===== src/rtl/pwm_bank.sv =====
// pwm_bank: shared-phase 12-bit PWM engine with shadow registers applied at phase wrap.
// Define PWM_BANK_READBACK_EN to add a registered readback port; otherwise rd_data_o is 0.
module pwm_bank #(
    parameter int unsigned CHANNELS     = 4,
    parameter logic [7:0]  PRESCALE_RST = 8'd30
) (
    input  logic                clk_i,
    input  logic                rst_ni,
    input  logic                wr_en_i,
    input  logic [7:0]          wr_addr_i,
    input  logic [7:0]          wr_data_i,
    input  logic [7:0]          rd_addr_i,
    output logic [7:0]          rd_data_o,
    output logic                cycle_start_o,
    output logic [CHANNELS-1:0] pwm_o
);
    // Slot layout: bit 12 = FULL_ON / FULL_OFF flag, bits 11:0 = edge position.
    localparam logic [12:0] SLOT_RST_ON  = 13'h0000;
    localparam logic [12:0] SLOT_RST_OFF = 13'h1000;

    logic [7:0]          mode1_q, mode1_d;
    logic [7:0]          prescale_q, prescale_d;
    logic [7:0]          presc_q, presc_d;
    logic [11:0]         phase_q, phase_d;
    logic                cycle_start_q, cycle_start_d;
    logic [CHANNELS-1:0] pwm_q, pwm_d;
    logic [12:0]         sh_on_q   [CHANNELS];
    logic [12:0]         sh_on_d   [CHANNELS];
    logic [12:0]         sh_off_q  [CHANNELS];
    logic [12:0]         sh_off_d  [CHANNELS];
    logic [12:0]         act_on_q  [CHANNELS];
    logic [12:0]         act_on_d  [CHANNELS];
    logic [12:0]         act_off_q [CHANNELS];
    logic [12:0]         act_off_d [CHANNELS];
    logic                sleep;

    function automatic logic [7:0] chan_addr(input int n, input int k);
        return 8'(6 + 4 * n + k);
    endfunction

    assign sleep = mode1_q[4];

    always_comb begin
        mode1_d    = mode1_q;
        prescale_d = prescale_q;
        sh_on_d    = sh_on_q;
        sh_off_d   = sh_off_q;
        if (wr_en_i) begin
            if (wr_addr_i == 8'h00) mode1_d = wr_data_i;
            if (wr_addr_i == 8'hFE && sleep) prescale_d = wr_data_i;
            for (int n = 0; n < CHANNELS; n++) begin
                if (wr_addr_i == chan_addr(n, 0)) sh_on_d[n][7:0]   = wr_data_i;
                if (wr_addr_i == chan_addr(n, 1)) sh_on_d[n][12:8]  = wr_data_i[4:0];
                if (wr_addr_i == chan_addr(n, 2)) sh_off_d[n][7:0]  = wr_data_i;
                if (wr_addr_i == chan_addr(n, 3)) sh_off_d[n][12:8] = wr_data_i[4:0];
            end
        end
    end

    // Active copy takes the _d shadow so a write landing on the wrap tick is included.
    always_comb begin
        presc_d       = presc_q;
        phase_d       = phase_q;
        cycle_start_d = 1'b0;
        act_on_d      = act_on_q;
        act_off_d     = act_off_q;
        if (sleep) begin
            presc_d   = '0;
            phase_d   = '0;
            act_on_d  = sh_on_d;
            act_off_d = sh_off_d;
        end else if (presc_q == prescale_q) begin
            presc_d = '0;
            phase_d = phase_q + 12'd1;
            if (phase_q == 12'hFFF) begin
                cycle_start_d = 1'b1;
                act_on_d      = sh_on_d;
                act_off_d     = sh_off_d;
            end
        end else begin
            presc_d = presc_q + 8'd1;
        end
    end

    always_comb begin
        pwm_d = '0;
        for (int n = 0; n < CHANNELS; n++) begin
            if (sleep || act_off_q[n][12]) begin
                pwm_d[n] = 1'b0;
            end else if (act_on_q[n][12]) begin
                pwm_d[n] = 1'b1;
            end else if (act_on_q[n][11:0] < act_off_q[n][11:0]) begin
                pwm_d[n] = (phase_q >= act_on_q[n][11:0]) && (phase_q < act_off_q[n][11:0]);
            end else if (act_on_q[n][11:0] > act_off_q[n][11:0]) begin
                pwm_d[n] = (phase_q >= act_on_q[n][11:0]) || (phase_q < act_off_q[n][11:0]);
            end
        end
    end

    always_ff @(posedge clk_i) begin
        if (!rst_ni) begin
            mode1_q       <= 8'h10;
            prescale_q    <= PRESCALE_RST;
            presc_q       <= '0;
            phase_q       <= '0;
            cycle_start_q <= 1'b0;
            pwm_q         <= '0;
            for (int n = 0; n < CHANNELS; n++) begin
                sh_on_q[n]   <= SLOT_RST_ON;
                sh_off_q[n]  <= SLOT_RST_OFF;
                act_on_q[n]  <= SLOT_RST_ON;
                act_off_q[n] <= SLOT_RST_OFF;
            end
        end else begin
            mode1_q       <= mode1_d;
            prescale_q    <= prescale_d;
            presc_q       <= presc_d;
            phase_q       <= phase_d;
            cycle_start_q <= cycle_start_d;
            pwm_q         <= pwm_d;
            sh_on_q       <= sh_on_d;
            sh_off_q      <= sh_off_d;
            act_on_q      <= act_on_d;
            act_off_q     <= act_off_d;
        end
    end

    assign cycle_start_o = cycle_start_q;
    assign pwm_o         = pwm_q;

`ifdef PWM_BANK_READBACK_EN
    logic [7:0] rd_data_q, rd_data_d;

    always_comb begin
        rd_data_d = 8'h00;
        if (rd_addr_i == 8'h00) rd_data_d = mode1_q;
        if (rd_addr_i == 8'hFE) rd_data_d = prescale_q;
        for (int n = 0; n < CHANNELS; n++) begin
            if (rd_addr_i == chan_addr(n, 0)) rd_data_d = sh_on_q[n][7:0];
            if (rd_addr_i == chan_addr(n, 1)) rd_data_d = {3'b000, sh_on_q[n][12:8]};
            if (rd_addr_i == chan_addr(n, 2)) rd_data_d = sh_off_q[n][7:0];
            if (rd_addr_i == chan_addr(n, 3)) rd_data_d = {3'b000, sh_off_q[n][12:8]};
        end
    end

    always_ff @(posedge clk_i) begin
        if (!rst_ni) rd_data_q <= 8'h00;
        else         rd_data_q <= rd_data_d;
    end

    assign rd_data_o = rd_data_q;
`else
    // MODE1 store-only bits and rd_addr_i only matter when readback exists.
    logic unused_rd;
    assign unused_rd = ^{rd_addr_i, mode1_q[7:5], mode1_q[3:0]};
    assign rd_data_o = 8'h00;
`endif

endmodule


===== config.mk =====
export PLATFORM = ihp-sg13g2
export DESIGN_NAME = pwm_bank
export DESIGN_NICKNAME = d
export VERILOG_FILES = /design/src/rtl/pwm_bank.sv
export SDC_FILE = /design/constraint.sdc
export NUM_CORES = 1
export LEC_CHECK = 0
export ABC_AREA = 1
export BUFFER_PORTS_ARGS = -buffer_cell sg13g2_buf_2
export CORE_ASPECT_RATIO = 1.75
export CORE_MARGIN = 20
export CORE_UTILIZATION = 40
export DETAILED_ROUTE_END_ITERATION = 12
export GPL_TIMING_DRIVEN = 0
export REMOVE_ABC_BUFFERS = 1
export SLEW_MARGIN = 10
export SYNTH_ARGS = -nofsm -noshare
export SYNTH_HDL_FRONTEND = slang
export SYNTH_SLANG_ARGS = --single-unit

===== constraint.sdc =====
create_clock -name clk_i -period 1.7 [get_ports clk_i]
set_input_delay 0.17 -clock clk_i [delete_from_list [all_inputs] [get_ports clk_i]]
set_output_delay 0.17 -clock clk_i [all_outputs]
set_load 0.01 [all_outputs]

==> results, run 1 <==
- In this run the most critical hold path is launched from wr_data_i[1].
- The sum of overflow across all layers after global routing is 0.
- The finished cells cover 0.02935 mm^2.
- Timing would allow up to 0.5684 GHz.
- The clock buffer count from CTS is 40.
- The checks that failed: negative setup slack.
- The count of antenna diodes in the layout is 0.
- The number of warning messages in the yosys log is 1.
- The endpoint identified for the worst register-to-register timing path is phase_q[10]$_SDFFE_PP0P_.
- Dividing the detail-routed wire length by the instance count gives 28.97 um.
- The required time reported for the critical path endpoint is 1.83 ns.
- In the final layout, the share of cells above drive strength 1 is 0.1630.
- The cell area after synthesis is 0.02352 mm^2.
- After clock tree synthesis, the clock-pin slew on the worst setup and hold paths is 0.02 ns.
- The startpoint of the lowest-slack register-to-register path is presc_q[4]$_SDFF_PP0_.
- The worst setup path startpoint is presc_q[4]$_SDFF_PP0_.
- The final routed DRC violation total is 0.
- The flow inserted 0 tap cells.
- The transition time at the pin with the least slew margin is 0.4951 ns.
- The half-perimeter wire length after detailed placement is 44.05 mm.
- For hold timing, the worst endpoint is sh_on_q[48]$_SDFF_PN0_.
- On the worst path, the slowest cell contributes a delay of 0.19 ns.
- At the later pin of the worst-skew pair, clock insertion delay measures 0.26 ns.
- The run finished, with violations left.
- The detailed router finished its first iteration with 905 violations.
- The time the worst path needs with I/O delays and setup is 1.759 ns.
- The distinct cell type count after synthesis is 35.
- For this run, the leading register cell type out of synthesis is sg13g2_dfrbpq_1.
- The initial antenna violation count was 0.
- The placer congestion estimate is 0.4978.
- Clock skew on the completed layout was measured at 0.006483 ns.
- The floorplan step defined a die boundary enclosing 0.08057 mm^2.
- Row generation in the floorplan step produced 84 rows.
- The overall die width is 223.3 um.
- Synthesis produced 1600 cells.
- In this run the number of cells on the critical path is 13.
- CTS placed an instance of sg13g2_buf_16 at the clock tree root.
- The first detailed-routing pass took 6 iterations.
- Setup violations remaining at the end of the flow were counted as 30.
- In this run the number of H-tree levels came out at 3.
- By instance count, the leading cell after synthesis is sg13g2_nor2_1.
- The critical-path cell with the highest stage delay is sg13g2_dfrbpq_1.
- Setup repair after global routing could not meet its margin everywhere.
- The total I/O pin count is 40.
- In this run, synthesis produced a sequential element count of 242.
- The maximum clock insertion buffer count is 3.
- The maximum number of pins on one net before global-route repair is 9.
- The number of clock sinks is 242.
- The die boundary height is 360.8 um.
- In this run the worst path has a maximum fanout of 3.
- The synthesis-to-finish area growth is 24.78%.
- The max-fanout violation count is 0.
- The category of the critical setup timing path is reg -> reg.
- The cell count of the worst reg-to-reg path is 13.
- The peak supply drop is 0.007438 V.
- In the global route stage, overall resource usage came out at 0.09352.
- For this design the ratio of total power to cell area is 457.4 mW/mm^2.
- The floorplan step defined a core boundary enclosing 0.05807 mm^2.
- The hold-fix buffer count after cts is 0.
- After the last flow step, the layout net total stands at 2021.
- The detailed-route vias per instance is 6.069.
- The layout has 3361 filler cells.
- By area the synthesized netlist is led by sg13g2_dfrbpq_1 (50%), sg13g2_nor2_1 (7.8%), sg13g2_a21oi_1 (6.9%).
- The tool flagged a number of max-cap violations equal to 0.
- The number of pins exceeding their max-slew limit in the final report is 0.
- STA classifies the critical path endpoint as a register.
- The mean instance size in the synthesized netlist is 14.70 um^2.
- The buffering stage count on the worst path with inverters included is 3.
- The count of buffers added on input and output ports is 23.
- For the final routed database, the setup TNS stands at -0.2394 ns.
- The via count of the first global-routing pass is 11419.
- The static power due to leakage is 1972 nW.
- The initial core utilization is 0.4051.
- The final number of hold-violating endpoints came to 0.
- The type of origin of the critical path is a register.
- Counting instances, the worst hold path has a depth of 3.
- TritonCTS built the clock tree.
- Hold is met by 0.1880 ns.
- The share of the Yosys chip area taken by registers is 0.5040.
- The routed design has 57.76 mm of wire.
- sg13g2_dfrbpq_1 takes more of the synthesized area than any other cell.
- The cell type group with the largest total delay on the critical path is simple AND/OR/NAND/NOR gates.
- The worst slew margin relative to its limit is 0.8025.
- Data on the critical path arrives at its endpoint at 1.89 ns.
- The via count is 12101.
- The share of synthesized area in the top cell type comes to 0.5040.
- The portion of the clock cycle consumed by the worst path in the final layout is 1.035.
- The commonest cells after synthesis are sg13g2_nor2_1 (253), sg13g2_dfrbpq_1 (242), sg13g2_inv_1 (216), sg13g2_nand2_1 (199), sg13g2_a21oi_1 (178).
- Once routing completed, OpenROAD measured the worst setup slack at -0.05935 ns.
- The critical path goes through xor2_1, nor4_2, nand2_2, buf_1, buf_2, inv_4, nand4_1, nor3_2, and2_2, nand2_2, nor2_1, nor2_1, nor3_2.
- The type of the most critical hold path is in -> reg.
- The first global-routing pass estimated 84.89 mm of wire.
- The number of nets with antenna violations after routing is 0.
- The setup slack on the worst flop-to-flop path is -0.06 ns.
- In this run the cell area measured after placement is 0.02534 mm^2.
## logic make-up (layout without fill, tap and decap cells)
group / Yosys count / after routing / share of synthesized area
and+or+nand+nor: 625 / 625 / 0.2142
AOI/OAI and AO/OA: 410 / 410 / 0.1758
buffers and inverters: 308 / 454 / 0.09735
DFF: 242 / 242 / 0.5040
xor gates and xnor gates: 13 / 13 / 0.008022
other: 2 / 250 / 0.0006171
## sequential cells by signal, indices dropped and copies added, names as in the netlist
name and flops:
act_off_q 52, act_on_q 52, sh_off_q 52, sh_on_q 52, phase_q 12, presc_q 8
prescale_q 8, pwm_o 4, cycle_start_o 1, mode1_q 1
## area by class of cell
cell class | instances | area, um^2 | area share
flip-flops and latches | 242 | 11870 | 0.4044
multi-input cells | 1048 | 9671 | 0.3295
repair buffers | 191 | 2794 | 0.09519
clock buffers | 42 | 1905 | 0.06490
tie cells | 250 | 1814 | 0.06181
inverters | 221 | 1299 | 0.04426
## worst max path at each step
stage	slack, ns	end
finish	-0.06	phase_q[10]$_SDFFE_PP0P_
global route	-0.13	phase_q[10]$_SDFFE_PP0P_
CTS	-0.02	act_on_q[43]$_SDFFE_PN0P_
detailed placement	-1.50	act_off_q[18]$_SDFFE_PN0P_
global placement	-2.04	act_on_q[43]$_SDFFE_PN0P_
floorplan	0.11	act_off_q[0]$_SDFFE_PN0P_
## timing repair
action                                  in CTS  in global routing
gates resized for setup                    178                 94
pin swaps                                   10                 22
hold endpoints to repair                     0                  0
setup buffers                               36                 29
endpoints found under the setup margin     129                123
## cell usage in the layout, fill, tap and decap left out, types with 2 or more instances in the layout
master             n
sg13g2_nand3b_1    3
sg13g2_inv_2       2
sg13g2_nand3_1    18
sg13g2_a21oi_1   156
sg13g2_nor2_1    225
sg13g2_xnor2_1     4
sg13g2_dfrbpq_1  234
sg13g2_nor2_2     81
sg13g2_a21oi_2    72
sg13g2_inv_4       7
sg13g2_nand2_2    11
sg13g2_buf_8      22
sg13g2_nor3_2      5
sg13g2_nor4_2      5
sg13g2_o21ai_1   114
sg13g2_dfrbpq_2    8
sg13g2_buf_4       4
sg13g2_a22oi_1    58
sg13g2_a221oi_1    2
sg13g2_xor2_1      9
sg13g2_buf_2      37
sg13g2_nor2b_1    10
sg13g2_nand2_1   199
sg13g2_nor3_1     27
sg13g2_inv_8       2
sg13g2_nand4_1     9
sg13g2_nor4_1     11
sg13g2_inv_1     209
sg13g2_tiehi     242
sg13g2_nand2b_1   17
sg13g2_a21o_1      8
sg13g2_buf_16     67
sg13g2_buf_1     103
sg13g2_tielo       8
## worst min-delay path: cells and delay by family
family                 cells  cell delay [ns]
AOI/OAI and AO/OA          2             0.16
buffers and inverters      1             0.08
## metrics by stage
stage                     setup slack [ns]  power [mW]  cells  utilization
after floorplan                     0.1111       7.907   1761            -
after global routing               -0.1281       13.68   1994       0.5055
after CTS                         -0.01943       13.42   1974       0.4918
after detailed placement            -1.502       8.056   1904       0.4364
after global placement              -2.043       8.028   1784       0.4214
final                             -0.05935       13.43   1994       0.5055
## layer usage
layer | GRT usage | wire length [um] | up-vias
Metal4 | 0.009761 | 4815 | 6
Metal2 | 0.2558 | 31550 | 5652
Metal5 | 0 | 56 | -
Metal1 | - | - | 5926
Metal3 | 0.1245 | 21350 | 517
## power breakdown
group          switching, mW  internal, mW
sequential           0.00751          7.69
clock                   1.80          3.60
combinational          0.258        0.0698
(Power assumes the default switching activity.)
==> run 2: changes to the inputs <==
Settings changed: CORE_ASPECT_RATIO 1.75 to default, CORE_UTILIZATION 40 to 55, PLACE_DENSITY from default to 0.74.
==> run 2 against run 1 <==
The flow still finishes with violations (negative setup slack). Clock-buffer cell count unchanged. Via count down 1.3%. Highest routed layer unchanged. Largest cell class unchanged. Die area down 24%.
==> results, run 2 (same netlist as run 1, synthesis figures left out) <==
- The maximum number of pins on one net before global-route repair was 9 (unchanged).
- The total I/O pin count is 40 (unchanged).
- The worst slew margin relative to its limit is 0.8027 (was 0.8025).
- The average wire per standard cell came to 27.66 um (was 28.97 um).
- The initial core utilization came to 0.5584 (was 0.4051).
- The uppermost layer routed is Metal5 (unchanged).
- The final number of hold-violating endpoints is 0 (unchanged).
- The static power due to leakage is 1023 nW (was 1972 nW).
- The hold-fix buffer count after cts was 0 (unchanged).
- RSZ-0062 raised after global routing: yes (unchanged).
- The area after detailed placement is 0.02535 mm^2 (was 0.02534 mm^2).
- Violations in the final reports: negative setup slack (unchanged).
- The via count of the first global-routing pass was 11093 (was 11419).
- The type of element capturing the critical path was a register (unchanged).
- The number of clock sinks was 242 (unchanged).
- The core region area came to 0.04213 mm^2 (was 0.05807 mm^2).
- Commonest non-fill, non-tap cells in the layout: sg13g2_tiehi (242), sg13g2_dfrbpq_1 (235), sg13g2_nor2_1 (230), sg13g2_inv_1 (208), sg13g2_nand2_1 (199) (was sg13g2_tiehi (242), sg13g2_dfrbpq_1 (234), sg13g2_nor2_1 (225), sg13g2_inv_1 (209), sg13g2_nand2_1 (199)).
- The count of antenna diodes in the layout is 0 (unchanged).
- The portion of the clock cycle consumed by the worst path in the final layout is 1.054 (was 1.035).
- The detailed-route vias per instance is 6.022 (was 6.069).
- The time the worst path needs with I/O delays and setup was 1.792 ns (was 1.759 ns).
- The Metal4 wire length is 4.067 mm (was 4.815 mm).
- The max-fanout violation count is 0 (unchanged).
- The arrival time at the worst endpoint was 1.94 ns (was 1.89 ns).
- The cell count of the worst reg-to-reg path was 14 (was 13).
- The power consumption is 12.93 mW (was 13.43 mW).
- The iteration count of the initial detailed-routing pass came to 5 (was 6).
- The row count is 54 (was 84).
- The slack of the critical path came to -0.09214 ns (was -0.05935 ns).
- The clock buffer count from CTS is 40 (unchanged).
- The total of buffers placed on input and output ports was 23 (unchanged).
- The maximum clock insertion buffer count is 3 (unchanged).
- The global router's overall resource usage is 0.1166 (was 0.09352).
- The placer congestion estimate came to 0.4785 (was 0.4978).
- The wire length of the first global-routing pass is 81.42 mm (was 84.89 mm).
- The achievable frequency came to 0.5580 GHz (was 0.5684 GHz).
- The wire length on Metal2 is 27.82 mm (was 31.55 mm).
- The category of the critical setup timing path is reg -> reg (unchanged).
- The final standard cell area without fillers came to 0.02855 mm^2 (was 0.02935 mm^2).
- The total negative slack is -0.7497 ns (was -0.2394 ns).
- The half-perimeter wire length after detailed placement is 40.99 mm (was 44.05 mm).
- The number of tap cells added at floorplan is 0 (unchanged).
- The clock latency on the worst-skew pair is 0.29 ns (was 0.26 ns).
- The post-placement worst setup slack is -1.471 ns (was -1.502 ns).
- The clock tree from TritonCTS is built (unchanged).
- The area of the die is 0.06092 mm^2 (was 0.08057 mm^2).
- The transition time at the pin with the least slew margin came to 0.4948 ns (was 0.4951 ns).
- The initial antenna violation count is 0 (unchanged).
- The final layout net count is 2011 (was 2021).
- The type of the most critical hold path was in -> reg (unchanged).
- The number of setup violations in the final report was 37 (was 30).
- The part of the total power dissipated in sequential elements is 0.595 (was 0.573).
- The number of nets with antenna violations after routing came to 0 (unchanged).
- The via count is 11948 (was 12101).
- The total number of H-tree levels is 3 (unchanged).
- The type of origin of the critical path is a register (unchanged).
- The max capacitance violation total is 0 (unchanged).
- The most common cell after layout, fill and taps aside is sg13g2_tiehi (unchanged).
- The maximum fanout encountered on the critical timing path came to 8 (was 3).
- The switching component of the power came to 1.968 mW (was 2.069 mW).
- Outcome: finished with violations (unchanged).
- The share of power burned in combinational logic is 0.025 (was 0.024).
- The clock network fraction of total power is 0.380 (was 0.402).
- The worst clock skew came to 0.01021 ns (was 0.006483 ns).
- The synthesis-to-finish area growth came to 21.38% (was 24.78%).
- The sum of overflow across all layers after global routing is 0 (unchanged).
- The peak supply drop is 0.01005 V (was 0.007438 V).
- The library cell used as clock root buffer was sg13g2_buf_8 (was sg13g2_buf_16).
- The required time reported for the critical path endpoint is 1.85 ns (was 1.83 ns).
- The switching share of total power is 0.1522 (was 0.1541).
- The die boundary height came to 246.8 um (was 360.8 um).
- The clock-pin slew on the worst setup and hold paths is 0.03 ns (was 0.02 ns).
- The fraction of layout instances using a drive strength above 1 was 0.1507 (was 0.1630).
- The routed wire length on Metal3 is 22.94 mm (was 21.35 mm).
- The detailed router's first-iteration violation count is 932 (was 905).
- The share of the core filled with cells in the final layout came to 0.6777 (was 0.5055).
- The number of pins exceeding their max-slew limit in the final report is 0 (unchanged).
- The overall die width is 246.8 um (was 223.3 um).
- The cell-internal power was 10.96 mW (was 11.36 mW).
- The wire length after detailed routing was 54.89 mm (was 57.76 mm).
- The final routed DRC violation total is 0 (unchanged).
- The hold path depth was 3 (unchanged).
- The areal power density over the cells is 452.7 mW/mm^2 (was 457.4 mW/mm^2).
run 2: changes by cell type in the layout (fill, tap and decap cells not counted), sizes merged:
cell,before,now
buf,233,223
run 2: critical path, cell delays in order (launching register included):
cell             delay, ns
sg13g2_dfrbpq_1       0.22
sg13g2_buf_1          0.22
sg13g2_nand2_1        0.17
sg13g2_nor2_2         0.10
sg13g2_nand2_2        0.07
sg13g2_nor2_2         0.07
sg13g2_nand3b_1       0.10
sg13g2_buf_4          0.11
sg13g2_nand2_2        0.05
sg13g2_buf_8          0.08
sg13g2_buf_16         0.07
sg13g2_buf_2          0.09
sg13g2_buf_16         0.08
sg13g2_o21ai_1        0.08
sg13g2_a21oi_1        0.12
run 2: area by class of cell:
class / count / area, um^2
inverters: 221 / 1272
clock buffers: 42 / 1709
tie cells: 250 / 1814
repair buffers: 181 / 2333
flip-flops and latches: 242 / 11870
multi-input cells: 1048 / 9556
fillers: 2080 / 13580
run 2: path summary, 6_finish.rpt:
path	startpoint	to	slack (ns)
hold reg to reg	prescale_q[5]$_SDFFE_PN0P_	prescale_q[5]$_SDFFE_PN0P_	0.30
hold / removal	wr_data_i[7]	prescale_q[7]$_SDFFE_PN0P_	0.17
setup reg to reg	phase_q[0]$_SDFFE_PP0P_	act_on_q[38]$_SDFFE_PN0P_	-0.09
setup / recovery	phase_q[0]$_SDFFE_PP0P_	act_on_q[38]$_SDFFE_PN0P_	-0.09
run 2: timing repair:
| action | in CTS | in global routing |
|---|---|---|
| pin swaps | 7 | 11 |
| setup buffers | 33 | 11 |
| resized for setup | 126 | 74 |
| setup endpoints to repair | 129 | 122 |
run 2: metrics by stage:
| stage | instances | hold slack [ns] |
|---|---|---|
| CTS | 1975 | 0.1375 |
| global placement | 1784 | 0.2866 |
| global route | 1984 | 0.1446 |
| finish | 1984 | 0.1707 |
| floorplan | 1761 | 0.2433 |
| detailed placement | 1906 | 0.2908 |
run 2: routing by layer:
metal,global-route usage,up-vias
Metal3,0.1754,554
Metal1,-,5911
Metal4,0.006432,8
Metal2,0.2990,5475
Metal5,0,-
run 2: power groups by stage:
stage,clock network (mW),logic (mW),registers (mW)
floorplan,0,0.151,7.76
global placement,0,0.268,7.76
detailed placement,0,0.299,7.76
CTS,4.93,0.304,7.69
global route,5.14,0.361,7.69
finish,4.91,0.324,7.70
==> run 3: changes to the inputs <==
Settings changed: CORE_ASPECT_RATIO from default to 1.2.
==> run 3 against run 2 <==
The run now ends clean. Worst setup slack better by 0.11 ns. Design area down 0.78%. Non-clock buffer count down 18.
==> results, run 3 (same netlist as run 1, synthesis figures left out) <==
- Outcome: finished clean (was finished with violations).
- The peak supply drop is 0.01148 V (was 0.01005 V).
- The number of tap cells added at floorplan is 0 (unchanged).
- The clock tree from TritonCTS is built (unchanged).
- The initial core utilization was 0.5606 (was 0.5584).
- The worst hold margin is 0.1355 ns (was 0.1707 ns).
- The maximum number of pins on one net before global-route repair is 9 (unchanged).
- The half-perimeter wire length after detailed placement came to 40.40 mm (was 40.99 mm).
- The setup slack on the worst flop-to-flop path is 0.02 ns (was -0.09 ns).
- The biggest cell delay along the critical path is 0.19 ns (was 0.22 ns).
- The type of element capturing the critical path was a register (unchanged).
- Crit path cell chain: xor2_1, nor4_2, nand2_2, buf_8, inv_4, nand4_1, nor3_2, and2_2, nand2_2, nor3_2, nor2_2, nor2_1 (was buf_1, nand2_1, nor2_2, nand2_2, nor2_2, nand3b_1, buf_4, nand2_2, buf_8, buf_16, buf_2, buf_16, o21ai_1, a21oi_1).
- The total negative slack is 0 ns (was -0.7497 ns).
- The most common cell after layout, fill and taps aside is sg13g2_nor2_1 (was sg13g2_tiehi).
- The initial antenna violation count is 0 (unchanged).
- The via count was 11512 (was 11948).
- The wire length of the first global-routing pass is 78.70 mm (was 81.42 mm).
- The final number of hold-violating endpoints came to 0 (unchanged).
- The max capacitance violation total is 0 (unchanged).
- The achievable frequency is 0.5949 GHz (was 0.5580 GHz).
- The final routed DRC violation total came to 0 (unchanged).
- The share of the core filled with cells in the final layout is 0.6752 (was 0.6777).
- The max-fanout violation count is 0 (unchanged).
- The number of pins exceeding their max-slew limit in the final report is 0 (unchanged).
- The portion of the clock cycle consumed by the worst path in the final layout is 0.9888 (was 1.054).
- The clock latency on the worst-skew pair is 0.29 ns (about the same).
- The overall die width is 228.8 um (was 246.8 um).
- The library cell used as clock root buffer is sg13g2_buf_8 (unchanged).
- The required time reported for the critical path endpoint is 1.87 ns (was 1.85 ns).
- The core region area came to 0.04196 mm^2 (was 0.04213 mm^2).
- The slack of the critical path is 0.01908 ns (was -0.09214 ns).
- The number of setup violations in the final report is 0 (was 37).
- The detailed router's first-iteration violation count is 822 (was 932).
- The number of nets with antenna violations after routing is 0 (unchanged).
- The critical-path cell with the highest stage delay is sg13g2_nor4_2 (was sg13g2_dfrbpq_1).
- The via count of the first global-routing pass is 10833 (was 11093).
- The time the worst path needs with I/O delays and setup was 1.681 ns (was 1.792 ns).
- The clock-pin slew on the worst setup and hold paths came to 0.03 ns (about the same).
- The synthesis-to-finish area growth came to 20.44% (was 21.38%).
- Commonest non-fill, non-tap cells in the layout: sg13g2_nor2_1 (248), sg13g2_tiehi (242), sg13g2_dfrbpq_1 (234), sg13g2_inv_1 (209), sg13g2_nand2_1 (199) (was sg13g2_tiehi (242), sg13g2_dfrbpq_1 (235), sg13g2_nor2_1 (230), sg13g2_inv_1 (208), sg13g2_nand2_1 (199)).
- The count of antenna diodes in the layout is 0 (unchanged).
- The fraction of layout instances using a drive strength above 1 is 0.1506 (was 0.1507).
- The row count is 59 (was 54).
- The total number of H-tree levels is 3 (unchanged).
- The total of buffers placed on input and output ports is 23 (unchanged).
- The maximum fanout encountered on the critical timing path is 3 (was 8).
- The static power due to leakage came to 1034 nW (was 1023 nW).
- The post-placement worst setup slack came to -1.616 ns (was -1.471 ns).
- The placer congestion estimate is 0.4557 (was 0.4785).
- The maximum clock insertion buffer count is 3 (unchanged).
- The global router's overall resource usage came to 0.1128 (was 0.1166).
- The category of the critical setup timing path is reg -> reg (unchanged).
- The die boundary height is 266.6 um (was 246.8 um).
- The wire length after detailed routing was 53.34 mm (was 54.89 mm).
- RSZ-0062 raised after global routing: yes (unchanged).
- The areal power density over the cells came to 455.8 mW/mm^2 (was 452.7 mW/mm^2).
- The transition time at the pin with the least slew margin is 0.5261 ns (was 0.4948 ns).
- The worst clock skew is 0.008070 ns (was 0.01021 ns).
- The type of the most critical hold path is in -> reg (unchanged).
- The worst slew margin relative to its limit was 0.7902 (was 0.8027).
- The hold-fix buffer count after cts is 0 (unchanged).
- The total I/O pin count came to 40 (unchanged).
- The average wire per standard cell is 27.13 um (was 27.66 um).
- The final layout net count is 1993 (was 2011).
- The arrival time at the worst endpoint was 1.85 ns (was 1.94 ns).
- The detailed-route vias per instance is 5.856 (was 6.022).
- The type of origin of the critical path is a register (unchanged).
- The area of the die is 0.06098 mm^2 (was 0.06092 mm^2).
- The number of clock sinks came to 242 (unchanged).
- The clock buffer count from CTS was 40 (unchanged).
- The iteration count of the initial detailed-routing pass was 5 (unchanged).
- The sum of overflow across all layers after global routing was 0 (unchanged).
-- run 3: stage by stage --
step	instances	instance area [um^2]	power, mW
after floorplan	1761	24260	7.907
after global placement	1784	24470	8.025
after detailed placement	1907	25360	8.051
after CTS	1954	27590	12.90
after global routing	1966	28330	13.16
final	1966	28330	12.91
-- run 3: area by class of cell --
type | instances | area [um^2]
clock buffer | 42 | 1709
fill | 2019 | 13630
inverter | 221 | 1274
multi-input combinational | 1048 | 9584
sequential | 242 | 11870
tie | 250 | 1814
timing repair buffer | 163 | 2081
-- run 3: power breakdown --
group,internal (mW),total [mW],switching (mW)
registers,7.69,7.70,0.00624
clock network,3.20,4.90,1.70
logic,0.0675,0.318,0.251
total,11.0,12.9,1.95
-- run 3: worst paths after layout --
check / start / endpoint / cells past startpoint
setup reg to reg: prescale_q[1]$_SDFFE_PN1P_ / phase_q[11]$_SDFFE_PP0P_ / 12
hold reg to reg: presc_q[0]$_SDFF_PP0_ / presc_q[0]$_SDFF_PP0_ / 1
hold / removal: rst_ni / sh_off_q[38]$_SDFF_PN1_ / 2
setup / recovery: prescale_q[1]$_SDFFE_PN1P_ / phase_q[11]$_SDFFE_PP0P_ / 12
-- run 3: layer usage --
metal   vias up  wire length [um]  GRT usage
Metal3      458             21920     0.1684
Metal2     5184             27340     0.2830
Metal1     5864                 -          -
Metal5        -                36          0
Metal4        6              4037    0.01175
-- run 3: critical path: cells and delay by family (launching register included) --
kind,cells,cell delay (ns)
and+or+nand+nor,9,1.14
buffers and inverters,2,0.13
xor gates and xnor gates,1,0.11
DFF,1,0.18
-- run 3: timing repair --
item / CTS / global route
pin swaps: 5 / 15
endpoints found under the setup margin: 137 / 115
setup buffers: 9 / 14
endpoints found under the hold margin: 0 / 0
gates resized for setup: 110 / 92
